The PDK used here is IHP SG13G2 with a modified .lib file: the timing, capacitance and power values were changed, while the .lef, .gds and wire RC files are unchanged. All results below are for the modified .lib, and differ from what the original PDK gives.

File: src/rtl/console_register_bank.sv
// QBUS console register bank: CSR, debounced switch register and NREGS display registers
// at consecutive I/O-page word addresses, with byte writes and a vectored change interrupt.
module console_register_bank #(
  parameter int          NREGS           = 4,
  parameter int          DEBOUNCE_CYCLES = 20000,
  parameter logic [15:0] DISP_RESET      = 16'o000000,
  parameter logic [8:0]  VECTOR          = 9'o300
) (
  input  logic                  qclk,
  input  logic                  reset,
  input  logic [21:0]           RAL,
  input  logic                  RBS7,
  input  logic [15:0]           RDL,
  input  logic                  WTBT,
  output logic [15:0]           TDL,
  input  logic [17:0]           addr,
  output logic                  addr_match,
  input  logic                  assert_vector,
  input  logic                  write_pulse,
  input  logic [15:0]           switches,
  output logic [16*NREGS-1:0]   lights,
  output logic                  irq
);

  localparam int            CW       = $clog2(DEBOUNCE_CYCLES);
  localparam logic [CW-1:0] CNT_LAST = CW'(DEBOUNCE_CYCLES - 1);

  logic [11:0]   off;
  logic          wr;
  logic          wr_lo;
  logic          wr_hi;
  logic          csr_wr;
  logic [15:0]   disp [NREGS];
  logic [15:0]   sync_meta;
  logic [15:0]   sync;
  logic [15:0]   prev;
  logic [15:0]   deb;
  logic [CW-1:0] cnt;
  logic          load;
  logic          chg_set;
  logic          primed;
  logic          chg;
  logic          ie;
  logic          chg_nx;
  logic          ie_nx;
  logic          irq_set;
  logic          irq_clr;
  logic          unused_bits;

  assign unused_bits = ^{RAL[21:13], addr[17:13], addr[0]};

  assign off        = RAL[12:1] - addr[12:1];
  assign addr_match = RBS7 && (off < 12'(NREGS + 2));
  assign wr         = addr_match && write_pulse;
  assign wr_lo      = wr && (!WTBT || !RAL[0]);
  assign wr_hi      = wr && (!WTBT || RAL[0]);
  assign csr_wr     = wr_lo && (off == 12'd0);

  always_ff @(posedge qclk) begin
    if (reset) begin
      for (int k = 0; k < NREGS; k++) disp[k] <= DISP_RESET;
    end else begin
      for (int k = 0; k < NREGS; k++) begin
        if (wr_lo && off == 12'(k + 2)) disp[k][7:0]  <= RDL[7:0];
        if (wr_hi && off == 12'(k + 2)) disp[k][15:8] <= RDL[15:8];
      end
    end
  end

  always_comb begin
    lights = '0;
    for (int k = 0; k < NREGS; k++) lights[16*k +: 16] = disp[k];
  end

  // A value is accepted once sync has matched prev for DEBOUNCE_CYCLES consecutive cycles.
  assign load    = (sync != deb) && (sync == prev) && (cnt == CNT_LAST);
  assign chg_set = load && primed;

  always_ff @(posedge qclk) begin
    if (reset) begin
      sync_meta <= '0;
      sync      <= '0;
      prev      <= '0;
      deb       <= '0;
      cnt       <= '0;
      primed    <= 1'b0;
    end else begin
      sync_meta <= switches;
      sync      <= sync_meta;
      prev      <= sync;
      if (sync == deb || sync != prev) cnt <= '0;
      else if (cnt == CNT_LAST)        cnt <= '0;
      else                             cnt <= cnt + CW'(1);
      if (load) begin
        deb    <= sync;
        primed <= 1'b1;
      end
    end
  end

  assign ie_nx  = csr_wr ? RDL[6] : ie;
  assign chg_nx = chg_set ? 1'b1 : (csr_wr ? 1'b0 : chg);

  // Writing IE=1 clears CHG, yet the pending change must still raise the request,
  // so the rising test uses CHG as it was before the write.
  assign irq_set = ie_nx && (chg || chg_set) && !(ie && chg);
  assign irq_clr = assert_vector || (csr_wr && !RDL[6]);

  always_ff @(posedge qclk) begin
    if (reset) begin
      chg <= 1'b0;
      ie  <= 1'b0;
      irq <= 1'b0;
    end else begin
      chg <= chg_nx;
      ie  <= ie_nx;
      if (irq_clr)      irq <= 1'b0;
      else if (irq_set) irq <= 1'b1;
    end
  end

  always_comb begin
    TDL = '0;
    if (assert_vector) begin
      TDL = {7'b0, VECTOR};
    end else if (addr_match) begin
      if (off == 12'd0)      TDL = {8'b0, chg, ie, 6'b0};
      else if (off == 12'd1) TDL = deb;
      else begin
        for (int k = 0; k < NREGS; k++)
          if (off == 12'(k + 2)) TDL = disp[k];
      end
    end
  end

endmodule

File: config.mk
export PLATFORM = ihp-sg13g2
export DESIGN_NAME = console_register_bank
export DESIGN_NICKNAME = d
export VERILOG_FILES = /design/src/rtl/console_register_bank.sv
export SDC_FILE = /design/constraint.sdc
export NUM_CORES = 1
export LEC_CHECK = 0
export BUFFER_PORTS_ARGS = -buffer_cell sg13g2_buf_2
export CAP_MARGIN = 0
export CORE_UTILIZATION = 40
export CTS_BUF_LIST = sg13g2_buf_8
export CTS_CLUSTER_DIAMETER = 80
export CTS_CLUSTER_SIZE = 4
export DETAILED_ROUTE_END_ITERATION = 12
export GPL_TIMING_DRIVEN = 1
export LIB_FILES = /design/modified/sg13g2_stdcell_typ_1p20V_25C.lib
export SLEW_MARGIN = 10
export SYNTH_ARGS = -nofsm -noshare
export SYNTH_HDL_FRONTEND = slang
export SYNTH_SLANG_ARGS = --single-unit
File: constraint.sdc
create_clock -name qclk -period 10.3 [get_ports qclk]
set_clock_uncertainty 0.2 [all_clocks]
set_input_delay 2.06 -clock qclk [delete_from_list [all_inputs] [get_ports qclk]]
set_output_delay 2.06 -clock qclk [all_outputs]
set_load 0.01 [all_outputs]
File: ihp-sg13g2_excerpts/config.mk
# Some lines of ihp-sg13g2/config.mk
# A value set with ?= is a default, which the design's own settings replace.
export DONT_USE_CELLS += \
sg13g2_lgcp_1 \
sg13g2_sighold \
sg13g2_slgcp_1 \
sg13g2_dfrbp_2
export IO_PLACER_V ?= Metal2
export IO_PLACER_H ?= Metal3
export CORE_MARGIN ?= 17.5
export PLACE_DENSITY ?= 0.65
export MIN_ROUTING_LAYER    ?= Metal2
export MAX_ROUTING_LAYER    ?= Metal5
File: ihp-sg13g2_excerpts/tech.lef
# Some lines of ihp-sg13g2/lef/sg13g2_tech.lef
LAYER Metal2
  TYPE ROUTING ;
  DIRECTION VERTICAL ;
  PITCH 0.48 ;
  WIDTH 0.20 ;
END Metal2
LAYER Metal3
  TYPE ROUTING ;
  DIRECTION HORIZONTAL ;
  PITCH 0.42 ;
  WIDTH 0.20 ;
END Metal3
LAYER Metal4
  TYPE ROUTING ;
  DIRECTION VERTICAL ;
  PITCH 0.48 ;
  WIDTH 0.20 ;
END Metal4
LAYER Metal5
  TYPE ROUTING ;
  DIRECTION HORIZONTAL ;
  PITCH 0.42 ;
  WIDTH 0.20 ;
END Metal5
# Some lines of ihp-sg13g2/lef/sg13g2_stdcell.lef
SITE CoreSite
  CLASS CORE ;
  SIZE 0.48 BY 3.78 ;
END CoreSite
File: ihp-sg13g2_excerpts/setRC.tcl
# Some lines of ihp-sg13g2/setRC.tcl
# Resistance in kohm and capacitance in pF, per um of wire. Final timing uses extracted values instead.
set_layer_rc -layer Metal2 -resistance 2.53519E-03 -capacitance 1.69121E-04
set_layer_rc -layer Metal3 -resistance 1.54329E-03 -capacitance 1.82832E-04
set_layer_rc -layer Metal4 -resistance 6.31424E-04 -capacitance 1.66454E-04
set_layer_rc -layer Metal5 -resistance 6.84051E-04 -capacitance 8.57431E-05
set_wire_rc -signal -resistance 2.07259E-03 -capacitance 1.73072E-04
set_wire_rc -clock -resistance 2.48603E-03 -capacitance 1.44812E-04
File: ihp-sg13g2_excerpts/modified/cells.lib
/* Modified .lib (not the original IHP SG13G2 values) */
/* Excerpt of the modified library that the flow read. Cells: for some kinds of gate, the type with
   the most instances after synthesis (run 1). It also covers part of the worst setup path after
   layout (run 1). Delay tables are given for some arcs of that path, cut to the rows and columns
   near its slews and loads. Of an arc's conditions, only those that set its delay on the path are
   kept. Further tables are examples, with their first few index points only. Everything else is
   left out. */
/* /design/modified/sg13g2_stdcell_typ_1p20V_25C.lib (modified) */
library (sg13g2_stdcell_typ_1p20V_25C) {
  delay_model : table_lookup;
  capacitive_load_unit (1,pf);
  leakage_power_unit : "1pW";
  time_unit : "1ns";
  voltage_unit : "1V";
  input_threshold_pct_fall : 50;
  input_threshold_pct_rise : 50;
  nom_voltage : 1.2;
  output_threshold_pct_fall : 50;
  output_threshold_pct_rise : 50;
  slew_lower_threshold_pct_fall : 20;
  slew_lower_threshold_pct_rise : 20;
  slew_upper_threshold_pct_fall : 80;
  slew_upper_threshold_pct_rise : 80;
  power_lut_template (POWER_7x7ds1) {
    variable_1 : input_transition_time;
    variable_2 : total_output_net_capacitance;
  }
  lu_table_template (TIMING_DELAY_7x7ds1) {
    variable_1 : input_net_transition;
    variable_2 : total_output_net_capacitance;
  }
  power_lut_template (passive_POWER_7x1ds1) {
    variable_1 : input_transition_time;
  }
  cell (sg13g2_a221oi_1) {
    area : 14.5152;
    pin (Y) {
      direction : "output";
      function : "!((A1*A2)+(B1*B2)+C1)";
      timing () {
        related_pin : "B1";
        timing_sense : negative_unate;
        timing_type : combinational;
        when : "(A1 * !A2 * B2 * !C1)";
        cell_rise (TIMING_DELAY_7x7ds1) {
          index_1 ("0.0966, 0.174");
          index_2 ("0.001, 0.0234, 0.039");
          values ( \
            "0.140421, 0.374842, 0.533717", \
            "0.162824, 0.404705, 0.563978" \
          );
        }
      }
    }
    pin (A1) {
      direction : "input";
      capacitance : 0.00323354;
      rise_capacitance : 0.00320596;
      fall_capacitance : 0.00326112;
    }
    pin (A2) {
      direction : "input";
      capacitance : 0.00327269;
      rise_capacitance : 0.00332533;
      fall_capacitance : 0.00322007;
    }
    pin (B1) {
      direction : "input";
      capacitance : 0.00318774;
      rise_capacitance : 0.00317867;
      fall_capacitance : 0.00319681;
    }
    pin (B2) {
      direction : "input";
      capacitance : 0.00329244;
      rise_capacitance : 0.00336292;
      fall_capacitance : 0.00322197;
    }
    pin (C1) {
      direction : "input";
      capacitance : 0.00311293;
      rise_capacitance : 0.00319737;
      fall_capacitance : 0.00302849;
    }
  }
  cell (sg13g2_a22oi_1) {
    area : 10.8486;
    cell_leakage_power : 204.132;
    pin (Y) {
      direction : "output";
      function : "!((A1*A2)+(B1*B2))";
    }
    pin (A1) {
      direction : "input";
      capacitance : 0.00338293;
      rise_capacitance : 0.00335782;
      fall_capacitance : 0.00340805;
    }
    pin (A2) {
      direction : "input";
      capacitance : 0.0033743;
      rise_capacitance : 0.0034303;
      fall_capacitance : 0.00331832;
    }
    pin (B1) {
      direction : "input";
      capacitance : 0.00331128;
      rise_capacitance : 0.0034608;
      fall_capacitance : 0.00316176;
    }
    pin (B2) {
      direction : "input";
      capacitance : 0.00328678;
      rise_capacitance : 0.00335588;
      fall_capacitance : 0.00321768;
    }
  }
  cell (sg13g2_and2_1) {
    area : 9.072;
    cell_leakage_power : 184.397;
    pin (X) {
      direction : "output";
      function : "(A*B)";
      timing () {
        related_pin : "A";
        timing_sense : positive_unate;
        timing_type : combinational;
        cell_rise (TIMING_DELAY_7x7ds1) {
          index_1 ("0.0186, 0.0966");
          index_2 ("0.001, 0.0234, 0.039");
          values ( \
            "0.0696124, 0.141836, 0.187724", \
            "0.103412, 0.176657, 0.222466" \
          );
        }
      }
    }
    pin (A) {
      direction : "input";
      capacitance : 0.00294937;
      rise_capacitance : 0.00295147;
      fall_capacitance : 0.00294726;
    }
    pin (B) {
      direction : "input";
      capacitance : 0.0029419;
      rise_capacitance : 0.00300382;
      fall_capacitance : 0.00287998;
    }
  }
  cell (sg13g2_buf_1) {
    area : 7.2576;
    cell_leakage_power : 98.1821;
    pin (X) {
      direction : "output";
      function : "A";
    }
    pin (A) {
      direction : "input";
      capacitance : 0.00215022;
      rise_capacitance : 0.00217809;
      fall_capacitance : 0.00212235;
    }
  }
  cell (sg13g2_buf_2) {
    area : 9.072;
    pin (X) {
      direction : "output";
      function : "A";
      timing () {
        related_pin : "A";
        timing_sense : positive_unate;
        timing_type : combinational;
        cell_rise (TIMING_DELAY_7x7ds1) {
          index_1 ("0.0966, 0.174");
          index_2 ("0.001, 0.0468");
          values ( \
            "0.143068, 0.252026", \
            "0.180131, 0.291356" \
          );
        }
      }
    }
    pin (A) {
      direction : "input";
      capacitance : 0.0024883;
      rise_capacitance : 0.00252985;
      fall_capacitance : 0.00244674;
    }
  }
  cell (sg13g2_dfrbpq_1) {
    area : 48.9888;
    cell_leakage_power : 525.831;
    pin (Q) {
      direction : "output";
      function : "IQ";
      timing () {
        related_pin : "CLK";
        timing_sense : non_unate;
        timing_type : rising_edge;
        cell_rise (TIMING_DELAY_7x7ds1) {
          index_1 ("0.0186, 0.0966");
          index_2 ("0.001, 0.0234, 0.039");
          values ( \
            "0.184448, 0.261436, 0.312549", \
            "0.228782, 0.306448, 0.357698" \
          );
        }
      }
    }
    pin (CLK) {
      direction : "input";
      capacitance : 0.00340671;
      rise_capacitance : 0.0036523;
      fall_capacitance : 0.00312018;
      internal_power () {
        rise_power (passive_POWER_7x1ds1) {
          index_1 ("0.0186, 0.0966");
          values ( \
            "0.0113782, 0.0109803" \
          );
        }
      }
    }
    pin (D) {
      direction : "input";
      capacitance : 0.00174613;
      rise_capacitance : 0.00173372;
      fall_capacitance : 0.00175856;
    }
    pin (RESET_B) {
      direction : "input";
      capacitance : 0.00625659;
      rise_capacitance : 0.00626881;
      fall_capacitance : 0.00624641;
    }
    ff (IQ,IQN) {
      clear : "RESET_B'";
      clocked_on : "CLK";
      next_state : "D";
    }
  }
  cell (sg13g2_inv_1) {
    area : 5.4432;
    cell_leakage_power : 66.1534;
    pin (Y) {
      direction : "output";
      function : "!(A)";
      timing () {
        related_pin : "A";
        timing_sense : negative_unate;
        timing_type : combinational;
        cell_rise (TIMING_DELAY_7x7ds1) {
          index_1 ("0.0186, 0.0966, 0.174");
          index_2 ("0.001, 0.0234, 0.039");
          values ( \
            "0.020976, 0.0865948, 0.1307", \
            "0.0406301, 0.129927, 0.175789", \
            "0.0504485, 0.164251, 0.215462" \
          );
        }
      }
    }
    pin (A) {
      direction : "input";
      capacitance : 0.00367034;
      rise_capacitance : 0.00373658;
      fall_capacitance : 0.00360411;
    }
  }
  cell (sg13g2_mux2_1) {
    area : 18.144;
    cell_leakage_power : 290.68;
    pin (X) {
      direction : "output";
      function : "(!S*A0)+(S*A1)";
      timing () {
        related_pin : "S";
        timing_sense : negative_unate;
        timing_type : combinational;
        when : "(A0 * !A1)";
        cell_fall (TIMING_DELAY_7x7ds1) {
          index_1 ("0.174, 0.3294");
          index_2 ("0.001, 0.0234");
          values ( \
            "0.206795, 0.277294", \
            "0.239447, 0.310046" \
          );
        }
      }
      internal_power () {
        related_pin : "S";
        rise_power (POWER_7x7ds1) {
          index_1 ("0.0186, 0.0966, 0.174");
          index_2 ("0.001, 0.0234, 0.039");
          values ( \
            "0.00771525, 0.00803876, 0.00806214", \
            "0.00763762, 0.00794472, 0.00799436", \
            "0.0076111, 0.00785802, 0.00791038" \
          );
        }
      }
    }
    pin (A0) {
      direction : "input";
      capacitance : 0.00239127;
      rise_capacitance : 0.00242779;
      fall_capacitance : 0.00235475;
    }
    pin (A1) {
      direction : "input";
      capacitance : 0.00248076;
      rise_capacitance : 0.00251713;
      fall_capacitance : 0.0024444;
    }
    pin (S) {
      direction : "input";
      capacitance : 0.00434327;
      rise_capacitance : 0.00438307;
      fall_capacitance : 0.00430347;
    }
  }
  cell (sg13g2_nand2b_1) {
    area : 9.072;
    cell_leakage_power : 133.763;
    pin (Y) {
      direction : "output";
      function : "!(!A_N*B)";
    }
    pin (A_N) {
      direction : "input";
      capacitance : 0.00280272;
      rise_capacitance : 0.00284012;
      fall_capacitance : 0.00276533;
    }
    pin (B) {
      direction : "input";
      capacitance : 0.00378171;
      rise_capacitance : 0.00392964;
      fall_capacitance : 0.0036338;
    }
  }
  cell (sg13g2_nand2b_2) {
    area : 14.5152;
    pin (Y) {
      direction : "output";
      function : "!(!A_N*B)";
      timing () {
        related_pin : "A_N";
        timing_sense : positive_unate;
        timing_type : combinational;
        cell_fall (TIMING_DELAY_7x7ds1) {
          index_1 ("0.0186, 0.0966, 0.174");
          index_2 ("0.001, 0.0468, 0.078");
          values ( \
            "0.0884243, 0.197645, 0.267723", \
            "0.128506, 0.237963, 0.308131", \
            "0.155966, 0.266769, 0.336963" \
          );
        }
      }
    }
    pin (A_N) {
      direction : "input";
      capacitance : 0.0027496;
      rise_capacitance : 0.00279011;
      fall_capacitance : 0.0027091;
    }
    pin (B) {
      direction : "input";
      capacitance : 0.00701958;
      rise_capacitance : 0.00713547;
      fall_capacitance : 0.00690367;
    }
  }
  cell (sg13g2_nor2b_1) {
    area : 9.072;
    cell_leakage_power : 139.376;
    pin (Y) {
      direction : "output";
      function : "!(A+!B_N)";
      internal_power () {
        related_pin : "B_N";
        rise_power (POWER_7x7ds1) {
          index_1 ("0.0186, 0.0966, 0.174");
          index_2 ("0.001, 0.0234");
          values ( \
            "0.00576291, 0.00598382", \
            "0.00563132, 0.00591409", \
            "0.00558727, 0.00584699" \
          );
        }
      }
    }
    pin (A) {
      direction : "input";
      capacitance : 0.00274807;
      rise_capacitance : 0.00281754;
      fall_capacitance : 0.00267861;
    }
    pin (B_N) {
      direction : "input";
      capacitance : 0.00212997;
      rise_capacitance : 0.00215836;
      fall_capacitance : 0.0021016;
    }
  }
  cell (sg13g2_nor4_2) {
    area : 21.7728;
    pin (Y) {
      direction : "output";
      function : "!(A+B+C+D)";
      timing () {
        related_pin : "C";
        timing_sense : negative_unate;
        timing_type : combinational;
        cell_rise (TIMING_DELAY_7x7ds1) {
          index_1 ("0.0966, 0.174");
          index_2 ("0.001, 0.0468");
          values ( \
            "0.218813, 0.745995", \
            "0.249052, 0.792142" \
          );
        }
      }
    }
    pin (A) {
      direction : "input";
      capacitance : 0.00541335;
      rise_capacitance : 0.00535081;
      fall_capacitance : 0.00547588;
    }
    pin (B) {
      direction : "input";
      capacitance : 0.00537413;
      rise_capacitance : 0.00535782;
      fall_capacitance : 0.00539043;
    }
    pin (C) {
      direction : "input";
      capacitance : 0.00533174;
      rise_capacitance : 0.00535814;
      fall_capacitance : 0.00530533;
    }
    pin (D) {
      direction : "input";
      capacitance : 0.00520193;
      rise_capacitance : 0.00537556;
      fall_capacitance : 0.0050283;
    }
  }
  cell (sg13g2_o21ai_1) {
    area : 9.072;
    cell_leakage_power : 84.8488;
    pin (Y) {
      direction : "output";
      function : "!((A1+A2)*B1)";
      timing () {
        related_pin : "A1";
        timing_sense : negative_unate;
        timing_type : combinational;
        cell_rise (TIMING_DELAY_7x7ds1) {
          index_1 ("0.0186, 0.0966");
          index_2 ("0.001, 0.0234");
          values ( \
            "0.12232, 0.409237", \
            "0.174487, 0.468539" \
          );
        }
      }
    }
    pin (A1) {
      direction : "input";
      capacitance : 0.00374242;
      rise_capacitance : 0.00384524;
      fall_capacitance : 0.0036396;
    }
    pin (A2) {
      direction : "input";
      capacitance : 0.00370807;
      rise_capacitance : 0.00391557;
      fall_capacitance : 0.00350056;
    }
    pin (B1) {
      direction : "input";
      capacitance : 0.00356269;
      rise_capacitance : 0.00366258;
      fall_capacitance : 0.0034628;
    }
  }
  cell (sg13g2_or2_1) {
    area : 9.072;
    cell_leakage_power : 128.682;
    pin (X) {
      direction : "output";
      function : "(A+B)";
      timing () {
        related_pin : "B";
        timing_sense : positive_unate;
        timing_type : combinational;
        cell_fall (TIMING_DELAY_7x7ds1) {
          index_1 ("0.0186, 0.0966, 0.174");
          index_2 ("0.0234, 0.039, 0.0648");
          values ( \
            "0.202065, 0.250112, 0.327972", \
            "0.246052, 0.294535, 0.372122", \
            "0.278457, 0.327252, 0.405266" \
          );
        }
      }
    }
    pin (A) {
      direction : "input";
      capacitance : 0.00237;
      rise_capacitance : 0.00236093;
      fall_capacitance : 0.00237906;
    }
    pin (B) {
      direction : "input";
      capacitance : 0.00220524;
      rise_capacitance : 0.002255;
      fall_capacitance : 0.00215546;
    }
  }
  cell (sg13g2_tiehi) {
    area : 7.2576;
    cell_leakage_power : 66.1954;
    pin (L_HI) {
      direction : "output";
      function : "1";
    }
  }
  cell (sg13g2_xnor2_1) {
    area : 14.5152;
    cell_leakage_power : 132.442;
    pin (Y) {
      direction : "output";
      function : "!(A^B)";
      timing () {
        related_pin : "A";
        timing_sense : non_unate;
        timing_type : combinational;
        cell_rise (TIMING_DELAY_7x7ds1) {
          index_1 ("0.0186, 0.0966");
          index_2 ("0.001, 0.0234");
          values ( \
            "0.0848579, 0.290807", \
            "0.127823, 0.340989" \
          );
        }
      }
    }
    pin (A) {
      direction : "input";
      capacitance : 0.0053407;
      rise_capacitance : 0.00537223;
      fall_capacitance : 0.00530917;
    }
    pin (B) {
      direction : "input";
      capacitance : 0.00483389;
      rise_capacitance : 0.00485413;
      fall_capacitance : 0.00481366;
    }
  }
}
The following results are with the modified .lib, not the original.
After elaboration in Yosys (flattened, before gate mapping)
Memory sizes are Yosys's and may differ from the RTL's.
Index checks and enable logic that the tools add are counted.

cells by class
  equality and inequality tests = 10
  $lt $le $gt $ge = 1
  bitwise logic cells = 8
  reductions and logical operators = 33
  add/subtract/negate cells = 2
  muxes and demuxes = 45

operator list
  cell                                                                   count
  16-bit two-way mux                                                     8
  8-bit two-way mux                                                      8
  16-bit == test                                                         2
  16-bit != test                                                         2
  1-bit two-way mux                                                      29
  12-bit by 2-bit == test with 1-bit output, second input constant       2
  12-bit by 3-bit == test with 1-bit output, second input constant       2
  1-bit logical AND                                                      20
  15-bit by 1-bit adder with 15-bit output, second input constant        1
  15-bit == test, second input constant                                  1
  12-bit by 1-bit == test with 1-bit output, second input constant       1
  12-bit logical NOT                                                     1
  12-bit by 3-bit < comparator with 1-bit output, second input constant  1
  12-bit subtractor                                                      1
  1-bit bitwise OR                                                       8
  1-bit logical OR                                                       5
  1-bit logical NOT                                                      4
  3-bit OR reduction                                                     1
  2-bit nonzero test                                                     1
  2-bit OR reduction                                                     1

word-level totals
  logic and storage cells = 109
  input port bits = 78
  register bits after elaboration = 83
  RAM bits = 64
  output and inout bits = 82
  memories kept = 1

memory list
  memory  depth  bits a word  read ports  clocked after Yosys merged registers in  write ports  RTL line  source
  disp    4      16           4           0                                        4            33        logic [15:0] disp [NREGS];

Logic depth before layout (Yosys ltp)
Gate-level depths: netlist (run 1).

  depth in word-level cells = 10
  mapped depth = 12
  mapped depth without buffers = 10

Least setup slack after synthesis (run 1)
OpenSTA, ideal clock, no wires.

  path type = input-to-output
  start = input RAL[8]
  end = output TDL[6]
  data required time = 8040 ps
  path buffers = 1
  setup slack = 3549 ps
  stages = 10
  arrival time = 4491 ps
  cell sequence = nor2b_2 > nor4_1 > nor4_1 > a221oi_1 > mux2_1 > a21o_1 > buf_8 > nor4_2 > a221oi_1 > o21ai_1

on the way
  cells in the longest elaborated chain, start to end = 10
  elaborated cells between the ends (all ways) = 17
  those cells by class = 1 x add/sub; 1 x order compare; 5 x eq/ne; 8 x mux; 2 x reduce/logical

RTL lines
  element                                    RTL line  source
  from (decl)                                11        input logic [21:0] RAL,
  12-bit subtractor *                        52        assign off = RAL[12:1] - addr[12:1];
  12-bit by 2-bit == test with 1-bit output  131       if (off == 12'(k + 2)) TDL = disp[k];
  16-bit two-way mux (4 in a row)            131
  16-bit two-way mux                         128       else if (off == 12'd1) TDL = deb;
  16-bit two-way mux                         127       if (off == 12'd0) TDL = {8'b0, chg, ie, 6'b0};
  16-bit two-way mux *                       126       end else if (addr_match) begin
  16-bit two-way mux *                       124       if (assert_vector) begin
  to (decl)                                  15        output logic [15:0] TDL,

Every way passes the cells marked *; elsewhere a longest branch is shown, timed or not.

Worst setup path in the final report (run 1)
  start = input RAL[1]
  end = output TDL[14]

Same word-level chain as after synthesis.

The excerpt's cells in the synthesized netlist (run 1)
instances and area
  cell type                      count  total area (um^2)
  dfrbpq_1                       147    7201.4
  nor2b_1                        142    1288.2
  mux2_1                         101    1832.5
  buf_1                          35     254.0
  a22oi_1                        30     325.5
  xnor2_1                        28     406.4
  nand2b_1                       24     217.7
  inv_1                          20     108.9
  a221oi_1                       11     159.7
  o21ai_1                        8      72.6
  and2_1                         6      54.4
  or2_1                          5      45.4
  nor4_2                         4      87.1
  buf_2                          4      36.3
  nand2b_2                       2      29.0
  tiehi                          1      7.3
  types not in the excerpt (18)  161    1714.6
  total                          729    13840.9

Worst setup path after layout (run 1), arc by arc
Loads are pin plus wire capacitance. Wire resistance can move a delay away from a plain table lookup.

launch
  path type = input-to-output
  input arrival = 2.0600 ns

arc by arc
  cell type  pins      edge in and out  wire delay to the input (ns)  slew at the input (ns)  fanout  load capacitance (pF)  cell delay (ns)
  buf_2      A to X    fall to fall     0.0001                        0.0001                  3       0.0163                 0.1114
  nand2b_2   A_N to Y  fall to fall     0.0002                        0.0556                  6       0.0276                 0.1708
  a221oi_1   B1 to Y   fall to rise     0.0002                        0.1032                  2       0.0109                 0.2462
  nor2_2     B to Y    rise to fall     0.0001                        0.2274                  4       0.0201                 0.2185
  a221oi_1   A1 to Y   fall to rise     0.0002                        0.1834                  1       0.0076                 0.2497
  mux2_1     S to X    rise to fall     0.0001                        0.1880                  2       0.0093                 0.2359
  or2_1      B to X    fall to fall     0.0001                        0.0562                  6       0.0270                 0.2343
  buf_1      A to X    fall to fall     0.0004                        0.1282                  4       0.0258                 0.2388
  nor4_2     C to Y    fall to rise     0.0004                        0.1327                  7       0.0420                 0.7108
  buf_1      A to X    rise to rise     0.0010                        0.7590                  8       0.0424                 0.4800
  a22oi_1    B1 to Y   rise to fall     0.0005                        0.2769                  1       0.0041                 0.1312
  a21oi_1    A1 to Y   fall to rise     0.0000                        0.0964                  1       0.0104                 0.1505
  buf_2      A to X    rise to rise     0.0002                        0.1482                  1       0.0146                 0.2004

end of the path
  arrival time = 5.4424 ns
  data required time = 8.0400 ns
  setup slack = 2.5976 ns

The following results are with the modified .lib, not the original.
==> metrics.md, run 1 <==
| Metric | Value |
|---|---|
| Failing checks | `max-fanout violations` |
| Max Slew Vio Count | `0` |
| Initial Util | `approximately 41%` |
| #FFs+latches synth | `between 100 and 150` |
| Register-to-Register Path Depth | `10` |
| CTS max path bufs | `3` |
| Reg2Reg Setup Slack | `7.31 ns` |
| Count leader, synth | `dfrbpq_1` |
| Rel. slew slack | `between 20 and 30%` |
| Share of layout cells above drive strength 1 | `about 19%` |
| Synth area leaders | `dfrbpq_1 52%, mux2_1 13%, nor2b_1 9.3%, xnor2_1 2.9%, xor2_1 2.8%` |
| Measured slew at the worst slew-check pin | `around 1.9 ns` |
| Pre-Repair DR Iteration Count | `6` |
| Reg2reg end | `irq` |
| CTS Root Cell | `buf_8` |
| Clock sinks | `147` |
| Register area | `7200 µm²` |
| Fmax | `approximately 0.13 GHz` |
| Register area share after synthesis | `52.0%` |
| Metal4 WL | `roughly 580 µm` |
| First-pass GRT wire length | `41600 µm` |
| Final nets | `1144` |
| Gpl congestion | `0.557` |
| Overall Global Routing Usage | `about 7.5%` |
| Post-DR wirelength/cell | `around 25 µm` |
| Final period utilization | `74.8%` |
| Commonest register cell after synthesis | `dfrbpq_1` |
| Post-CTS sizing | `0` |
| Pins over their fanout limit | `1` |
| Row count | `48` |
| Ys Warns | `1` |
| CP Launch Type | `primary input` |
| CP arrival | `roughly 5.4 ns` |
| Die ar. | `48900 µm²` |
| Final HPWL DP | `21700 µm` |
| CP required | `8.04 ns` |
| Critical hold path startpoint | `sync_meta[5]` |
| Total core area | `33700 µm²` |
| Yosys top cell by area | `dfrbpq_1` |
| Top post-synthesis cells by count | `147 x dfrbpq_1, 142 x nor2b_1, 101 x mux2_1` |
| Die Ht | `roughly 220 µm` |
| Maxcap violations | `0` |
| Hold path depth | `1` |
| Worst Hold Endpoint | `sync[5]` |
| Tap Count | `0` |
| Wire length on Metal3 | `~13000 µm` |
| Area of the multi-input gates | `6160 µm²` |
| Outcome | `finished, violations left` |
| Synth Instances | `729` |
| Total power | `between 1.5 and 2 mW` |
| Mapped Area | `13800 µm²` |
| Post-CTS setup buffers | `0` |
| HP Class | `reg -> reg` |
| Top-area cell type share of the netlist area | `a little over half` |
| Unrepaired setup endpoints after global routing | `no` |
| Inserted Clock Buffers | `49` |
| Routed wire length | `between 20000 and 30000 µm` |
| Fin crit period | `7.70 ns` |
| Syn Area/Cell | `around 19 µm²` |
| Io pins | `160` |
| Critical-path maximum fanout | `8` |
| Sum Neg Setup Slack | `0 ns` |
| GRT overflow | `0` |
| Leakage power | `1240 nW` |
| Area Growth Syn to Fin | `25.4%` |
| Worst skew pair latency | `about 0.50 ns` |
| Fill count | `between 1500 and 2000` |
| Vias in the first global route | `6037` |
| Die W | `around 220 µm` |
| Kind of critical path | `in -> out` |
| Final hold vios | `0` |
| Worst Setup End Kind | `primary output` |
| Max IR drop VDD | `1.70 mV` |
| Placed insts | `1015` |
| TritonCTS clock tree | `built` |
| Largest net degree at the start of global routing | `17` |
| Final-report setup violation count | `0` |
| Pwr dens | `93.4 nW/µm²` |
| Layout Cells excl Fill | `~1100` |
| H-tree levels | `5` |
| Initial DRC Count | `about 250` |
| RR Startpoint | `sync[13]` |
| Reg clk slew, reported paths | `approximately 0.040 ns` |
| Via count | `5681` |
| Number of port buffers | `about 140` |
| Routed vias/inst | `~5.3` |
| Initial antenna violation count | `0` |
| Crit. Startpoint | `RAL[1]` |
| Number of diodes | `0` |
| DRC Markers | `0` |
| Post-synthesis cell type count | `34` |
| WL Metal2 | `approximately 14000 µm` |
| CTS Hold Bufs | `0` |
| Post-route ant nets | `0` |
[worst max-delay path: stages]
cell,delay (ns)
buf_2,0.11
nand2b_2,0.17
a221oi_1,0.25
nor2_2,0.22
a221oi_1,0.25
mux2_1,0.24
or2_1,0.23
buf_1,0.24
nor4_2,0.71
buf_1,0.48
a22oi_1,0.13
a21oi_1,0.15
buf_2,0.20
[registers in the layout, summed over array words and instances (netlist names)]
signal / flops
disp: 64
deb: 16
prev: 16
sync: 16
sync_meta: 16
cnt: 15
chg: 1
ie: 1
irq: 1
primed: 1
[where the power goes]
part | total (mW) | switching (mW) | internal, mW
logic | 0.0806 | 0.0425 | 0.0380
clock network | 0.737 | 0.193 | 0.543
registers | 0.803 | 0.00294 | 0.800
[cells in the final DEF, fill, tap and decap left out]
cell      count
xnor2_1      28
mux2_1      101
buf_1        39
buf_8        49
o21ai_1       8
nand2_1      13
buf_2       144
dfrbpq_1    147
a22oi_1      30
a21o_1        3
nor2_1       28
tiehi       147
nor2b_1     142
nor3_1        4
nor2b_2       3
a21oi_1      30
and3_1        1
or2_1         5
or3_1         1
nand3_1       7
nand2b_1     24
nor4_2        4
xor2_1       27
inv_1        33
nor2_2        1
nor4_1       17
nand2b_2      2
nor3_2        4
nand4_1      11
a221oi_1     11
and2_1        6
and4_1        3
nand3b_1      4
[cells by family (layout without fill, tap and decap cells)]
kind of cell	after synthesis	count (layout)	synth area share, %
simple gates	280	280	19.2
flops	147	147	52.0
mux	101	101	13.2
compound gates	82	82	6.27
buf+inv	63	265	3.43
xor+xnor	55	55	5.77
other cells	1	147	0.0524
[final cells by class]
class | count | area share [%]
clock buffer | 49 | 6.66
clock inverter | 13 | 0.408
inverter | 20 | 0.627
multi-input combinational | 518 | 35.5
sequential | 147 | 41.5
tie | 147 | 6.15
timing repair buffer | 183 | 9.16
[metrics by stage]
step / instance area (µm²) / hold WS (ns) / setup WS [ns] / util (%)
after floorplan: 14900 / 0.124 / 3.55 / -
after global placement: 16100 / 0.138 / 2.61 / 47.8
after detailed placement: 16100 / 0.149 / 2.61 / 47.8
after CTS: 17400 / 0.163 / 2.60 / 51.5
after global routing: 17400 / 0.165 / 2.32 / 51.5
final: 17400 / 0.157 / 2.60 / 51.5
[routing by layer]
layer	GRT usage [%]	vias up	share of wire, %
Metal5	0	-	0
Metal3	12.5	77	46
Metal2	18.1	2431	52
Metal1	-	3173	-
Metal4	0	0	2.1
[worst max-delay path by stage]
stage,end,slack [ns],cells past startpoint
4_1_cts,TDL[14],2.60,13
3_5_place_dp,TDL[14],2.61,13
6_report,TDL[14],2.60,13
2_1_floorplan,TDL[6],3.55,10
5_1_grt,TDL[14],2.32,14
3_3_place_gp,TDL[3],2.61,13
Power figures use the tool's default switching activity.
==> inputs of run 2 (changes only) <==
==> constraint.sdc (replaced) <==
create_clock -name qclk -period 7.1 [get_ports qclk]
set_clock_uncertainty 0.2 [all_clocks]
set_input_delay 1.42 -clock qclk [delete_from_list [all_inputs] [get_ports qclk]]
set_output_delay 1.42 -clock qclk [all_outputs]
set_load 0.01 [all_outputs]
The following results are with the modified .lib, not the original.
==> metrics.md, run 2 (same netlist as run 1, synthesis figures left out) <==
| Metric | Value |
|---|---|
| Fin crit period | `6.46 ns` |
| Pre-Repair DR Iteration Count | `4` |
| Dpl ws | `0.719 ns` |
| Post-CTS sizing | `0` |
| Max FFs per register | `64` |
| Most flops, register | `disp` |
| Post-CTS setup buffers | `0` |
| Critical-path maximum fanout | `8` |
| Most frequent cells in the layout | `147 x dfrbpq_1, 147 x tiehi, 146 x buf_2` |
| First-pass GRT wire length | `between 40000 and 50000 µm` |
| Pins over their fanout limit | `1` |
| Gpl congestion | `around 0.56` |
| Die Ht | `~220 µm` |
| Crit path buf inv count | `4` |
| CTS max path bufs | `3` |
| Wire length on Metal3 | `between 10000 and 15000 µm` |
| Post-route ant nets | `0` |
| Area Growth Syn to Fin | `25.5%` |
| Cells along the critical path | `buf_2 > nand2b_2 > a221oi_1 > nor2_2 > a221oi_1 > mux2_1 > or2_1 > buf_1 > nor4_2 > buf_1 > a22oi_1 > a21oi_1 > buf_2` |
| Placed inst area | `~16000 µm²` |
| Overall Global Routing Usage | `~7.8%` |
| WL Metal2 | `15000 µm` |
| CTS Hold Bufs | `0` |
| Largest delay share family, worst path | `simple AND/OR/NAND/NOR gates` |
| CP Launch Type | `primary input` |
| Worst Setup End Kind | `primary output` |
| Rel. slew slack | `64.1%` |
| Io pins | `160` |
| Sum Neg Setup Slack | `0 ns` |
| Final period utilization | `between 90% and 100%` |
| RR Startpoint | `sync[3]` |
| Clock sinks | `roughly 150` |
| Final instance area | `17400 µm²` |
| Minimum hold slack | `~0.16 ns` |
| Final-report setup violation count | `0` |
| Routed wire length | `28000 µm` |
| Fill count | `1932` |
| Fmax | `between 0.15 and 0.2 GHz` |
| Pwr dens | `between 100 and 150 nW/µm²` |
| PnR worst setup slack | `around 0.64 ns` |
| Vias in the first global route | `around 6200` |
| Placed insts | `about 1000` |
| Max IR drop VDD | `2.38 mV` |
| GRT overflow | `0` |
| Routed vias/inst | `5.34` |
| Measured slew at the worst slew-check pin | `0.900 ns` |
| Maxcap violations | `0` |
| Inserted Clock Buffers | `49` |
| Critical hold path startpoint | `sync_meta[4]` |
| CTS Root Cell | `buf_8` |
| Number of port buffers | `~140` |
| Total power | `between 2 and 2.5 mW` |
| Initial DRC Count | `230` |
| Largest net degree at the start of global routing | `17` |
| HP Class | `reg -> reg` |
| Worst skew pair latency | `roughly 0.5 ns` |
| Metal4 WL | `between 600 and 700 µm` |
| Total core area | `roughly 34000 µm²` |
| Die ar. | `a little under 50000 µm²` |
| Final hold vios | `0` |
| Crit. Startpoint | `RAL[1]` |
| Via count | `~5800` |
| H-tree levels | `5` |
| Die W | `221 µm` |
| Layout Cells excl Fill | `1079` |
| DRC Markers | `0` |
| Share of layout cells above drive strength 1 | `19.4%` |
| Unrepaired setup endpoints after global routing | `no` |
| Final HPWL DP | `~22000 µm` |
| Post-DR wirelength/cell | `about 26 µm` |
| CP required | `approximately 5.5 ns` |
| Kind of critical path | `in -> out` |
| Worst path slowest cell | `nor4_2` |
| Finished Core Util | `around 52%` |
| Final nets | `around 1100` |
| Leakage power | `between 1000 and 1500 nW` |
| Failing checks | `max-fanout violations` |
| Number of diodes | `0` |
| Reg clk slew, reported paths | `~0.040 ns` |
| Outcome | `finished, violations left` |
| Initial Util | `between 40 and 50%` |
| TritonCTS clock tree | `built` |
| Crit path largest cell delay | `0.82 ns` |
| Initial antenna violation count | `0` |
| CP arrival | `a little under 5 ns` |
| Row count | `between 40 and 50` |
| Max Slew Vio Count | `0` |
| Tap Count | `0` |
## run 2: report_power, final
| group | internal (mW) | switching, mW |
|---|---|---|
| sequential | 1.16 | 0.00449 |
| combinational | 0.0552 | 0.0628 |
| clock | 0.787 | 0.282 |
| total | 2.00 | 0.349 |
## run 2: final timing paths
path	end	slack [ns]	cells after the start
worst max-delay path	TDL[8]	0.64	13
worst min-delay path	sync[4]	0.16	1
worst max register to register	deb[1]	4.20	9
worst min register to register	sync[4]	0.16	1
## run 2: final cells by class
type	instances	area (µm²)	share of cell area [%]
Sequential cell	147	7200	41.5
Multi-Input combinational cell	518	6160	35.5
Timing Repair Buffer	185	1610	9.26
Clock buffer	49	1160	6.65
Tie cell	147	1070	6.14
Inverter	20	109	0.627
Clock inverter	13	70.8	0.407
## run 2: metal layers
metal	global-route usage, %	part of all wire, %	vias up
Metal1	-	-	3166
Metal2	19.1	54	2511
Metal3	12.6	44	82
Metal4	0.0180	2.2	0
Metal5	0	0	-
